===== config.mk =====
export PLATFORM = asap7
export DESIGN_NAME = alu_op_sequencer
export DESIGN_NICKNAME = d
export VERILOG_FILES = /design/src/rtl/tb_pkg.sv /design/src/rtl/alu_op_sequencer.sv
export SDC_FILE = /design/constraint.sdc
export NUM_CORES = 1
export LEC_CHECK = 0
export BUFFER_PORTS_ARGS = -buffer_cell BUFx4_ASAP7_75t_R
export CAP_MARGIN = 20
export CELL_PAD_IN_SITES_DETAIL_PLACEMENT = 0
export CELL_PAD_IN_SITES_GLOBAL_PLACEMENT = 2
export CORE_ASPECT_RATIO = 2
export CORE_MARGIN = 2
export CORE_UTILIZATION = 34
export CORNER = BC
export DETAILED_ROUTE_END_ITERATION = 10
export PLACE_DENSITY = 0.93
export SYNTH_ARGS = -nofsm -noshare
export SYNTH_HDL_FRONTEND = slang
export SYNTH_SLANG_ARGS = --single-unit
export TNS_END_PERCENT = 30

===== constraint.sdc =====
# times in ps, capacitances in fF
create_clock -name clock -period 320 [get_ports clock]
set_input_delay 32 -clock clock [delete_from_list [all_inputs] [get_ports clock]]
set_output_delay 32 -clock clock [all_outputs]
set_load 1 [all_outputs]

===== src/rtl/tb_pkg.sv =====
// Shared types for the simple_alu operand/opcode interface and its sequencer.
package tb_pkg;

    localparam int ALU_WIDTH = 8;

    typedef enum logic [2:0] {
        ADD = 3'd0,
        SUB = 3'd1,
        MUL = 3'd2,
        DIV = 3'd3,
        MOD = 3'd4
    } opcode_t;

    typedef enum logic [1:0] {
        IDLE,
        ISSUE,
        WAIT,
        RESP
    } seq_state_t;

    // Operations answered locally with an error instead of being issued to the ALU.
    function automatic logic op_rejected(input logic [2:0] mode, input logic b_zero);
        logic rej;
        case (mode)
            ADD, SUB, MUL: rej = 1'b0;
            DIV, MOD:      rej = b_zero;
            default:       rej = 1'b1;
        endcase
        return rej;
    endfunction

endpackage


===== src/rtl/alu_op_sequencer.sv =====
// Initiator-side driver for simple_alu: issues one operation, waits the ALU latency, returns the result.
// Optional ALU_SEQ_STATS_EN adds saturating response counters stat_ops / stat_errs.
//
// state | meaning
// IDLE  | op_ready=1, waiting for an operation
// ISSUE | alu_start pulse, latency counter loads
// WAIT  | latency counter runs down, alu_c captured at zero
// RESP  | res_valid=1 until res_ready
module alu_op_sequencer
    import tb_pkg::*;
#(
    parameter int ALU_LATENCY = 1,
    parameter int WIDTH       = ALU_WIDTH
) (
    input  logic             clock,
    input  logic             reset,
    input  logic             op_valid,
    output logic             op_ready,
    input  logic [WIDTH-1:0] op_a,
    input  logic [WIDTH-1:0] op_b,
    input  logic [2:0]       op_mode,
    output logic             alu_start,
    output logic [WIDTH-1:0] alu_a,
    output logic [WIDTH-1:0] alu_b,
    output logic [2:0]       alu_mode,
    input  logic [WIDTH-1:0] alu_c,
    output logic             res_valid,
    input  logic             res_ready,
    output logic [WIDTH-1:0] res_data,
    output logic             res_err
`ifdef ALU_SEQ_STATS_EN
    ,
    output logic [15:0]      stat_ops,
    output logic [15:0]      stat_errs
`endif
);

    seq_state_t state, state_next;
    logic [3:0] cnt;
    logic       reject;

    assign reject = op_rejected(op_mode, op_b == '0);

    always_ff @(posedge clock) begin
        if (reset) state <= IDLE;
        else       state <= state_next;
    end

    always_comb begin
        state_next = state;
        op_ready   = 1'b0;
        alu_start  = 1'b0;
        res_valid  = 1'b0;
        case (state)
            IDLE: begin
                op_ready = 1'b1;
                if (op_valid) state_next = reject ? RESP : ISSUE;
            end
            ISSUE: begin
                alu_start  = 1'b1;
                state_next = WAIT;
            end
            WAIT: begin
                if (cnt == 4'd0) state_next = RESP;
            end
            RESP: begin
                res_valid = 1'b1;
                if (res_ready) state_next = IDLE;
            end
            default: state_next = IDLE;
        endcase
    end

    // Operand registers double as the ALU-facing outputs, so they stay put until the next accept.
    always_ff @(posedge clock) begin
        if (reset) begin
            alu_a    <= '0;
            alu_b    <= '0;
            alu_mode <= ADD;
            res_data <= '0;
            res_err  <= 1'b0;
            cnt      <= 4'd0;
        end else begin
            case (state)
                IDLE: begin
                    if (op_valid) begin
                        if (reject) begin
                            res_data <= '0;
                            res_err  <= 1'b1;
                        end else begin
                            alu_a    <= op_a;
                            alu_b    <= op_b;
                            alu_mode <= op_mode;
                        end
                    end
                end
                ISSUE: cnt <= 4'(ALU_LATENCY - 1);
                WAIT: begin
                    if (cnt == 4'd0) begin
                        res_data <= alu_c;
                        res_err  <= 1'b0;
                    end else begin
                        cnt <= cnt - 4'd1;
                    end
                end
                default: ;
            endcase
        end
    end

`ifdef ALU_SEQ_STATS_EN
    always_ff @(posedge clock) begin
        if (reset) begin
            stat_ops  <= '0;
            stat_errs <= '0;
        end else if (res_valid && res_ready) begin
            if (res_err) begin
                if (stat_errs != 16'hFFFF) stat_errs <= stat_errs + 16'd1;
            end else begin
                if (stat_ops != 16'hFFFF) stat_ops <= stat_ops + 16'd1;
            end
        end
    end
`endif

endmodule


# [Yosys cells after proc, flatten, opt, wreduce, memory -nomap -nowiden]
# Index checks and enable logic that the tools add are counted.
[op_classes] n_mux=19 n_bitwise=1 reduce_logical=12 n_lt_le_gt_ge=0 n_div=0 shifts=0 eq_ne=12 n_mul=0 n_addsub=1
[ops] cell="$mux 8" count=3
[ops] cell="$pmux 8 s2" count=1
[ops] cell="$ne 2x2->1 const B" count=5
[ops] cell="$logic_not 8->1" count=1
[ops] cell="$mux 2" count=4
[ops] cell="$pmux 2 s4" count=1
[ops] cell="$pmux 4 s2" count=1
[ops] cell="$eq 3x2->1 const B" count=2
[ops] cell="$mux 1" count=6
[ops] cell="$reduce_and 3->1" count=2
[ops] cell="$eq 2x2->1 const B" count=2
[ops] cell="$logic_not 4->1" count=1
[ops] cell="$mux 4" count=1
[ops] cell="$pmux 1 s2" count=2
[ops] cell="$reduce_and 4->1" count=1
[ops] cell="$reduce_bool 2->1" count=2
[ops] cell="$sub 4x1->4 const B" count=1
[ops] cell="$eq 3x1->1 const B" count=1
[ops] cell="$eq 3x3->1 const B" count=1
[ops] cell="$logic_not 3->1" count=1
[ops] cell="$reduce_or 3->1" count=1
[ops] cell="$eq 2x1->1 const B" count=1
[ops] cell="$logic_not 2->1" count=1
[ops] cell="$reduce_and 2->1" count=1
[ops] cell="2 further kinds" count=2
[word_totals] wordCells=52 mem_bits_rw=0 ff_bits=34 output_inout_bits=31 rom_bits=0 n_memories=0 latch_bits=0

# [Longest topological paths before layout]
# Gate-level depths: netlist (run 1).
[depth] word_depth=6 depth_mapped=8

# [Worst setup path before layout (run 1)]
# No wires, ideal clock.
[synth_path] kind="reg-to-reg" from="register state[0]" to="register res_data[0]" required_ps=304.9 path_buffers=1 stages_incl_launch_ff=7 setup_slack_ps=128.7 period_less_slack_ps=191.3 t_arrival_ps=176.2 setup_ps=15.1 path_cell_list="DFFHQNx1 > INVx1 > NOR3x2 > AOI221x1 > BUFx6f > AOI21x1 > OA21x2"
[synth_between] elab_chain_cells=3 word_cells_on_any_way=8 cone_classes="eq/ne: 4; mux: 1; reduce/logical: 3"
[synth_lines] element="from (decl)" line="alu_op_sequencer.sv:38" source="seq_state_t state, state_next;"
[synth_lines] element="from (signal assigned)" line="alu_op_sequencer.sv:46" source="else state <= state_next;"
[synth_lines] element="$eq 2x2->1 or $logic_not 2->1 (tied branches)" line="alu_op_sequencer.sv:84" source="case (state)"
[synth_lines] element="$ne 2x2->1 (no source line) or $reduce_bool 2->1 (tied branches)"
[synth_lines] element="$reduce_and 4->1 (no source line)"
[synth_lines] element="to (signal assigned)" line="alu_op_sequencer.sv:100" source="res_data <= alu_c;"
[synth_lines] element="to (decl)" line="alu_op_sequencer.sv:29" source="output logic [WIDTH-1:0] res_data,"
# Parallel ways exist; a longest one is shown, timed or not.
# A chain may end at the register's enable or synchronous reset.

# [Worst setup path after layout (run 1)]
[layout_path] from="register state[0]" to="register alu_b[3]"
[layout_between] elab_chain_cells=2
[layout_lines] element="$logic_not 2->1" line="alu_op_sequencer.sv:84"
[layout_lines] element="$reduce_and 3->1 (no source line)"
[layout_lines] element="to (signal assigned)" line="alu_op_sequencer.sv:92" source="alu_b <= op_b;"
[layout_lines] element="to (decl)" line="alu_op_sequencer.sv:24" source="output logic [WIDTH-1:0] alu_b,"
# No other way between the ends.

==> results of run 1 <==
## synth_stat cells
master | number | area, sq um
NAND2x2 | 1 | 0.146
BUFx2 | 5 | 0.365
AO21x1 | 2 | 0.175
XOR2x2 | 1 | 0.160
AND4x2 | 8 | 0.933
NOR3x2 | 1 | 0.292
AOI221x1 | 1 | 0.204
NOR2x1 | 4 | 0.350
AND3x1 | 1 | 0.0875
BUFx12f | 1 | 0.262
AND2x2 | 2 | 0.175
OAI21x1 | 1 | 0.117
AO32x1 | 1 | 0.117
OR3x1 | 3 | 0.262
BUFx6f | 4 | 0.583
NAND3x1 | 1 | 0.160
OA211x2 | 20 | 2.33
AND4x1 | 1 | 0.102
DFFHQNx1 | 34 | 9.91
NAND2x1 | 21 | 1.84
AOI21x1 | 11 | 1.28
INVx4 | 1 | 0.0875
BUFx4f | 1 | 0.117
OA21x2 | 12 | 1.22
OR4x1 | 2 | 0.204
INVx1 | 37 | 1.62
AND5x1 | 1 | 0.117
## per-layer routing
metal | vias to the layer above | GRT usage (%) | share of wire (%)
M3 | 85 | 8.59 | 48
M6 | 0 | 0 | 0
M1 | 708 | - | -
M2 | 832 | 7.28 | 34
M7 | - | 0 | 0
M5 | 0 | 2.60 | 8.5
M4 | 41 | 2.33 | 8.7
## flip-flops by register name, summed over array words and instances, names as in the netlist
signal    count
alu_mode      3
res_data      8
state         2
alu_a         8
res_err       1
cnt           4
alu_b         8
## logic make-up after synthesis
kind of cell | after synthesis | synth area share, %
DFF | 34 | 42.7
buffers and inverters | 49 | 13.1
xor gates and xnor gates | 1 | 0.691
and+or+nand+nor | 46 | 20.1
AOI/OAI and AO/OA | 48 | 23.5
## through the flow
step | total power [W] | util, % | setup WS [ps] | cell area (sq um) | hold slack (ps)
finish | 0.000474 | 49.2 | 88.4 | 32.2 | 12.2
global route | 0.000489 | 49.2 | 87.6 | 32.2 | 10.7
CTS | 0.000478 | 49.0 | 95.9 | 32.1 | 0.174
detailed placement | 0.000316 | 47.1 | 92.7 | 30.8 | 44.5
global placement | 0.000315 | 47.1 | 96.6 | 30.8 | 44.8
floorplan | 0.000278 | - | 129 | 23.2 | 26.7
## worst min path at each step
stage | slack, ps | cells past startpoint | endpoint
2_1_floorplan | 27 | 1 | cnt[0]
3_3_place_gp | 45 | 2 | cnt[3]
3_5_place_dp | 44 | 2 | cnt[3]
4_1_cts | 0.2 | 2 | cnt[0]
5_1_grt | 11 | 3 | cnt[0]
6_report | 12 | 3 | cnt[0]
## report_power, final
part / internal [W] / switching, W
sequential: 0.000181 / 0.0000124
combinational: 0.0000643 / 0.0000516
clock: 0.000107 / 0.0000577
## cell type report
type	count	area [sq um]	share of cell area, %
Multi-Input combinational cell	95	10.3	31.9
Tap cell	84	2.45	7.61
Inverter	38	1.71	5.30
Clock buffer	8	1.30	4.03
Sequential cell	34	9.91	30.8
Timing Repair Buffer	65	6.56	20.4
## tightest hold or removal path: stages
cell and delay (ps):
BUFx2 10, BUFx4 17, AOI21x1 6
==> impl_metrics.env, run 1 <==
export IMPL_wl_um=527
export IMPL_ys_ff_latch=34
export IMPL_clock_sinks=34
export IMPL_relSlewSlack_pct=56.7
export IMPL_drive_gt1_share_pct=49.6
export IMPL_post_route_period_util_pct=72.4
export IMPL_vdd_drop_max_mv=7.31
export IMPL_final_cell_mix="BUFx4, INVx1, DFFHQNx1"
export IMPL_grt_setup_unrepaired="no"
export IMPL_track_usage_pct=4.24
export IMPL_endpoint_kind="flop"
export IMPL_avgSynthCellArea_sq_um=0.130
export IMPL_layout_cells_non_filler=324
export IMPL_grt_pass1_vias=1672
export IMPL_setup_viol=0
export IMPL_num_fill_cells=366
export IMPL_cp_start_kind="flop"
export IMPL_final_common_cell="BUFx4"
export IMPL_cts_tree="built"
export IMPL_vias=1666
export IMPL_drt_pass1_iterations=3
export IMPL_rows=42
export IMPL_h_tree_depth=2
export IMPL_dieArea_sq_um=154
export IMPL_syn_area_sq_um=23.2
export IMPL_finClkSkew_ps=2.15
export IMPL_cpLargestDelayFamily="buffers and inverters"
export IMPL_worstPathArrival_ps=265
export IMPL_placed_cells=315
export IMPL_m3_length_um=255
export IMPL_p_per_area_nw_per_um2=14700
export IMPL_path_buf_inv=2
export IMPL_hp_class="primary input to flop"
export IMPL_endpoint="alu_b[3]"
export IMPL_ff2ff_path_depth=6
export IMPL_ctsLongestPathBuffers=2
export IMPL_cts_setup_buffers=0
export IMPL_leakage_nw=19.5
export IMPL_grt_start_max_net_pins=39
export IMPL_synth_distinct_cells=27
export IMPL_critPathKind="flop to flop"
export IMPL_route_m4_wl_um=46
export IMPL_worst_pin_slew_ps=139
export IMPL_fin_tns_setup_ps=0
export IMPL_portBuffers=61
export IMPL_worstPathRequired_ps=353
export IMPL_initial_core_util_pct=35.4
export IMPL_min_from="reset"
export IMPL_diodes=0
export IMPL_die_x_um=9.84
export IMPL_crit_path_top_delay_cell="DFFHQNx1"
export IMPL_hold_violations=0
export IMPL_wl_per_cell_um=1.63
export IMPL_synth_fp_nets=209
export IMPL_m2_length_um=180
export IMPL_drt_iter0_markers=33
export IMPL_ys_seq_area_share_pct=42.7
export IMPL_slew_violations=0
export IMPL_worstSkewPairLatency_ps=41
export IMPL_fin_crit_ps=232
export IMPL_numCtsBuffers=5
export IMPL_clkTransAtPathRegs_ps=16
export IMPL_crit_cells=6
export IMPL_ctsResizeCount=0
export IMPL_ios=62
export IMPL_nets=270
export IMPL_ant_nets=0
export IMPL_dieHeight_um=15.7
export IMPL_core_sq_um=65.5
export IMPL_clock_fmax_mhz=4320
export IMPL_r2r_start="state[0]"
export IMPL_max_stage_delay_ps=47
export IMPL_drc_errors=0
export IMPL_cp_common_cell="BUFx3"
export IMPL_synthCells=178
export IMPL_syn_to_final_growth_pct=38.7
export IMPL_hold_buffers=0
export IMPL_root_buffer="BUFx4"
export IMPL_r2r_end="alu_b[3]"
export IMPL_grt_overflow=0
export IMPL_viasPerCell=5.14
export IMPL_startpoint="state[0]"
export IMPL_routabilityCongestion=0.515
export IMPL_dp_hpwl_um=421
export IMPL_cp_max_fo=38
export IMPL_rrSetupSlack_ps=88
export IMPL_ys_warn_count=1
export IMPL_status="completed"
export IMPL_cp_cell_sequence="BUFx3, NAND2x2, NOR2x1, NAND3x1, BUFx3, OA211x2"
export IMPL_max_cap_viol_count=0
export IMPL_grt_pass1_wl_um=835
Note: power is estimated with default switching activity, not from simulation.
==> run 2, diff against run 1 <==
--- a/config.mk
+++ b/config.mk
@@ -11,10 +11,10 @@
 export CELL_PAD_IN_SITES_GLOBAL_PLACEMENT = 2
 export CORE_ASPECT_RATIO = 2
 export CORE_MARGIN = 2
-export CORE_UTILIZATION = 34
+export CORE_UTILIZATION = 31
 export CORNER = BC
 export DETAILED_ROUTE_END_ITERATION = 10
-export PLACE_DENSITY = 0.93
+export PLACE_DENSITY = 0.87
 export SYNTH_ARGS = -nofsm -noshare
 export SYNTH_HDL_FRONTEND = slang
 export SYNTH_SLANG_ARGS = --single-unit
==> constraint.sdc (replaced) <==
# times in ps, capacitances in fF
create_clock -name clock -period 230 [get_ports clock]
set_input_delay 23 -clock clock [delete_from_list [all_inputs] [get_ports clock]]
set_output_delay 23 -clock clock [all_outputs]
set_load 1 [all_outputs]
==> run 2 against run 1 <==
Against the previous run: largest power group unchanged; register-to-register slack lost 55 ps; clock skew grew 0.16 ps; critical path depth is the same; first-iteration DRC count shrank 27%; highest routed layer unchanged.
==> impl_metrics.env, run 2 (synthesized netlist as in run 1, its figures left out) <==
export IMPL_drt_iter0_markers=24
export IMPL_ctsResizeCount=0
export IMPL_dieHeight_um=16.2
export IMPL_switchingPower_w=0.000166
export IMPL_wl_um=539
export IMPL_p_per_area_nw_per_um2=19400
export IMPL_critPathKind="flop to flop"
export IMPL_cp_cell_sequence="INVx1, NOR3x2, AOI221x1, BUFx3, AND4x2, OA21x2"
export IMPL_viasPerCell=5.26
export IMPL_drc_errors=0
export IMPL_clock_fmax_mhz=5080
export IMPL_fin_crit_ps=197
export IMPL_fin_tns_setup_ps=0
export IMPL_top_regs="alu_a (8), alu_b (8), res_data (8)"
export IMPL_endpoint="res_data[3]"
export IMPL_ff2ff_path_depth=6
export IMPL_relSlewSlack_pct=61.1
export IMPL_ios=62
export IMPL_m3_length_um=261
export IMPL_sw_frac_of_total_pct=26.6
export IMPL_grt_pass1_vias=1755
export IMPL_grt_setup_unrepaired="no"
export IMPL_cp_max_fo=19
export IMPL_wl_per_cell_um=1.64
export IMPL_combPwrFrac_pct=26.5
export IMPL_min_from="reset"
export IMPL_clock_sinks=34
export IMPL_num_fill_cells=387
export IMPL_finClkSkew_ps=2.31
export IMPL_routabilityCongestion=0.518
export IMPL_final_common_cell="BUFx4"
export IMPL_internal_power_w=0.000458
export IMPL_h_tree_depth=2
export IMPL_nets=272
export IMPL_core_sq_um=71.9
export IMPL_power_frac_clock_pct=30.7
export IMPL_endpoint_kind="flop"
export IMPL_ant_nets=0
export IMPL_rows=44
export IMPL_worstPathRequired_ps=264
export IMPL_diodes=0
export IMPL_track_usage_pct=4.18
export IMPL_drive_gt1_share_pct=49.8
export IMPL_max_cap_viol_count=0
export IMPL_grt_pass1_wl_um=852
export IMPL_route_m4_wl_um=61
export IMPL_worstPathArrival_ps=231
export IMPL_path_buf_inv=2
export IMPL_slew_violations=0
export IMPL_crit_cells=6
export IMPL_syn_to_final_growth_pct=39.0
export IMPL_portBuffers=61
export IMPL_seqPwrFrac_pct=42.8
export IMPL_m2_length_um=164
export IMPL_cpLargestDelayFamily="buffers and inverters"
export IMPL_drt_pass1_iterations=2
export IMPL_die_x_um=10.1
export IMPL_numCtsBuffers=5
export IMPL_status="completed"
export IMPL_grt_start_max_net_pins=39
export IMPL_dp_hpwl_um=429
export IMPL_hold_violations=0
export IMPL_dieArea_sq_um=164
export IMPL_setup_viol=0
export IMPL_max_stage_delay_ps=53
export IMPL_worst_pin_slew_ps=125
export IMPL_post_route_period_util_pct=85.6
export IMPL_hp_class="primary input to flop"
export IMPL_root_buffer="BUFx4"
export IMPL_cp_start_kind="flop"
export IMPL_cts_setup_buffers=0
export IMPL_power_w=0.000625
export IMPL_rrSetupSlack_ps=33
export IMPL_worstSkewPairLatency_ps=41
export IMPL_vias=1732
export IMPL_worst_slack_ps=33.2
export IMPL_startpoint="state[0]"
export IMPL_r2r_start="state[0]"
export IMPL_grt_overflow=0
export IMPL_dp_worst_setup_slack_ps=31.2
export IMPL_crit_path_top_delay_cell="DFFHQNx1"
export IMPL_initial_core_util_pct=32.3
export IMPL_cts_tree="built"
export IMPL_r2r_end="res_data[3]"
export IMPL_ctsLongestPathBuffers=2
export IMPL_clkTransAtPathRegs_ps=16
export IMPL_vdd_drop_max_mv=6.27
export IMPL_final_cell_mix="BUFx4, INVx1, DFFHQNx1"
export IMPL_leakage_nw=19.5
-- run 2: cell type report --
class                   instances  area (sq um)  area share, %
clock buffers                   7          1.02           3.16
inverters                      38          1.71           5.28
multi-input cells              95          10.3           31.8
flip-flops and latches         34          9.91           30.7
well taps                      88          2.57           7.95
repair buffers                 67          6.79           21.0
-- run 2: what timing repair did --
item                       4_1_cts  5_1_grt
setup endpoints to repair        0        0
hold buffers                     1        0
hold endpoints to repair         1        0
-- run 2: tightest hold or removal path: stages --
cell     delay, ps
BUFx2           10
BUFx4           18
AOI21x1          6
-- run 2: worst min path at each step --
| stage | depth (start not counted) | endpoint |
|---|---|---|
| 2_1_floorplan | 1 | cnt[0] |
| 3_3_place_gp | 2 | cnt[0] |
| 3_5_place_dp | 2 | cnt[0] |
| 4_1_cts | 3 | cnt[0] |
| 5_1_grt | 3 | cnt[0] |
| 6_report | 3 | cnt[0] |
-- run 2: power groups by stage --
| stage | Clock, W | Combinational [W] | Sequential [W] |
|---|---|---|---|
| 2_1_floorplan | 0 | 0.000114 | 0.000273 |
| 3_3_place_gp | 0 | 0.000167 | 0.000275 |
| 3_5_place_dp | 0 | 0.000167 | 0.000275 |
| 4_1_cts | 0.000196 | 0.000168 | 0.000267 |
| 5_1_grt | 0.000202 | 0.000175 | 0.000268 |
| 6_report | 0.000192 | 0.000166 | 0.000267 |
-- run 2: per-layer routing --
metal	vias to the layer above	share of wire [%]	global-route usage [%]
M3	94	48	8.20
M7	-	0	0
M4	46	11	2.89
M2	880	30	6.69
M5	0	9.5	2.82
M1	712	-	-
M6	0	0	0
-- run 2: through the flow --
stage	utilization (%)	cells	hold slack (ps)	area, sq um
floorplan	-	178	17.7	23.2
global placement	43.4	321	36.5	31.2
detailed placement	43.4	321	36.7	31.2
CTS	44.9	329	2.15	32.3
global route	44.9	329	1.75	32.3
finish	44.9	329	3.22	32.3
==> run 3, diff against run 2 <==
--- a/config.mk
+++ b/config.mk
@@ -14,6 +14,7 @@
 export CORE_UTILIZATION = 31
 export CORNER = BC
 export DETAILED_ROUTE_END_ITERATION = 10
+export MAX_ROUTING_LAYER = M5
 export PLACE_DENSITY = 0.87
 export SYNTH_ARGS = -nofsm -noshare
 export SYNTH_HDL_FRONTEND = slang
==> run 3 against run 2 <==
Against the previous run: clock power down 10%; die area unchanged; critical endpoint unchanged; routed wire length up 1.5%; utilization down 0.12 points; sequential power about the same; first-iteration DRC count up 29%; design area down 0.27%; hold slack better by 0.96 ps; register-to-register slack about the same; critical path type unchanged; cell count up 0.30%; clock skew down 0.27 ps.
==> impl_metrics.env, run 3 (synthesized netlist as in run 1, its figures left out) <==
export IMPL_dp_hpwl_um=430
export IMPL_grt_start_max_net_pins=39
export IMPL_finClkSkew_ps=2.04
export IMPL_layout_cells_non_filler=330
export IMPL_r2r_start="state[0]"
export IMPL_hold_depth=3
export IMPL_root_buffer="BUFx4"
export IMPL_r2r_end="res_data[3]"
export IMPL_grt_overflow=0
export IMPL_max_stage_delay_ps=52
export IMPL_ant_nets=0
export IMPL_routabilityCongestion=0.539
export IMPL_fin_crit_ps=197
export IMPL_crit_path_top_delay_cell="DFFHQNx1"
export IMPL_cp_max_fo=19
export IMPL_rows=44
export IMPL_worstPathRequired_ps=264
export IMPL_p_per_area_nw_per_um2=18800
export IMPL_track_usage_pct=5.57
export IMPL_core_sq_um=71.9
export IMPL_top_regs="alu_a (8), alu_b (8), res_data (8)"
export IMPL_wl_um=547
export IMPL_dp_worst_setup_slack_ps=31.3
export IMPL_min_to="cnt[0]"
export IMPL_drc_errors=0
export IMPL_clock_sinks=34
export IMPL_cts_tree="built"
export IMPL_die_x_um=10.1
export IMPL_fin_area_sq_um=32.2
export IMPL_cpLargestDelayFamily="buffers and inverters"
export IMPL_nets=272
export IMPL_rrSetupSlack_ps=33
export IMPL_final_cell_mix="BUFx4, INVx1, DFFHQNx1"
export IMPL_worstSkewPairLatency_ps=41
export IMPL_cp_cell_sequence="INVx1, NOR3x2, AOI221x1, BUFx3, AND4x2, OA21x2"
export IMPL_setup_viol=0
export IMPL_power_w=0.000605
export IMPL_drive_gt1_share_pct=50.0
export IMPL_worst_pin_slew_ps=128
export IMPL_cts_setup_buffers=0
export IMPL_hold_violations=0
export IMPL_wl_per_cell_um=1.66
export IMPL_grt_setup_unrepaired="no"
export IMPL_slew_violations=0
export IMPL_drt_iter0_markers=31
export IMPL_cp_start_kind="flop"
export IMPL_post_route_period_util_pct=85.7
export IMPL_endpoint_kind="flop"
export IMPL_portBuffers=61
export IMPL_ctsLongestPathBuffers=2
export IMPL_max_cap_viol_count=0
export IMPL_clkTransAtPathRegs_ps=15
export IMPL_ctsResizeCount=0
export IMPL_dieHeight_um=16.2
export IMPL_ios=62
export IMPL_clock_fmax_mhz=5080
export IMPL_hp_class="primary input to flop"
export IMPL_drt_pass1_iterations=2
export IMPL_leakage_nw=19.4
export IMPL_placed_cells=321
export IMPL_viasPerCell=5.22
export IMPL_route_m4_wl_um=47
export IMPL_diodes=0
export IMPL_final_common_cell="BUFx4"
export IMPL_status="completed"
export IMPL_dieArea_sq_um=164
export IMPL_min_from="reset"
export IMPL_path_buf_inv=2
export IMPL_vias=1723
export IMPL_fin_tns_setup_ps=0
export IMPL_critPathKind="flop to flop"
export IMPL_ff2ff_path_depth=6
export IMPL_initial_core_util_pct=32.3
export IMPL_numCtsBuffers=5
export IMPL_relSlewSlack_pct=60.1
export IMPL_placed_area_sq_um=31.2
export IMPL_worst_slack_ps=33.0
export IMPL_grt_pass1_vias=1708
export IMPL_m3_length_um=253
export IMPL_vdd_drop_max_mv=3.72
export IMPL_syn_to_final_growth_pct=38.6
export IMPL_worstPathArrival_ps=231
export IMPL_h_tree_depth=2
export IMPL_grt_pass1_wl_um=860
export IMPL_m2_length_um=187
## run 3: cell types whose count changed in the layout (fill, tap and decap cells not counted)
| cell | delta |
|---|---|
| BUFx12 | +1 |
| BUFx24 | -1 |
| BUFx4f | +1 |
## run 3: metrics by stage
step / hold slack (ps) / utilization, %
finish: 4.18 / 44.8
global route: 3.22 / 44.8
CTS: 2.92 / 44.8
detailed placement: 36.6 / 43.4
global placement: 36.5 / 43.4
floorplan: 17.7 / -
## run 3: power by group
part,switching [W],total (W),internal [W]
registers,0.0000152,0.000267,0.000252
logic,0.0000747,0.000166,0.0000908
clock network,0.0000753,0.000172,0.0000971
## run 3: worst max path at each step
stage	from	endpoint	cells after the start	slack [ps]
floorplan	state[0]	res_data[0]	6	39
global placement	op_b[4]	res_data[1]	7	33
detailed placement	op_b[4]	res_data[1]	7	31
CTS	state[0]	res_data[1]	6	36
global route	state[0]	res_data[3]	6	29
finish	state[0]	res_data[3]	6	33
## run 3: layout make-up
class / count / area [sq um]
repair buffers: 67 / 6.79
multi-input cells: 95 / 10.3
clock buffers: 8 / 0.933
well taps: 88 / 2.57
flip-flops and latches: 34 / 9.91
inverters: 38 / 1.71
fillers: 396 / 39.7
## run 3: timing repair
action                                  CTS  global route
hold buffers                              1             0
endpoints found under the setup margin    0             0
endpoints found under the hold margin     1             0
## run 3: worst register-to-register path, stage delays in order, from the launching register on
cell and delay [ps]:
DFFHQNx1 52, INVx1 30, NOR3x2 17, AOI221x1 13
BUFx3 28, AND4x2 33, OA21x2 15
## run 3: per-layer routing
layer  GRT usage (%)  part of all wire [%]  vias to the layer above
M1                 -                     -                      712
M2              7.68                    34                      871
M3              8.07                    46                       94
M4              2.26                   8.6                       46
M5              3.09                    11                        0
M6                 -                     0                        0
M7                 -                     0                        -
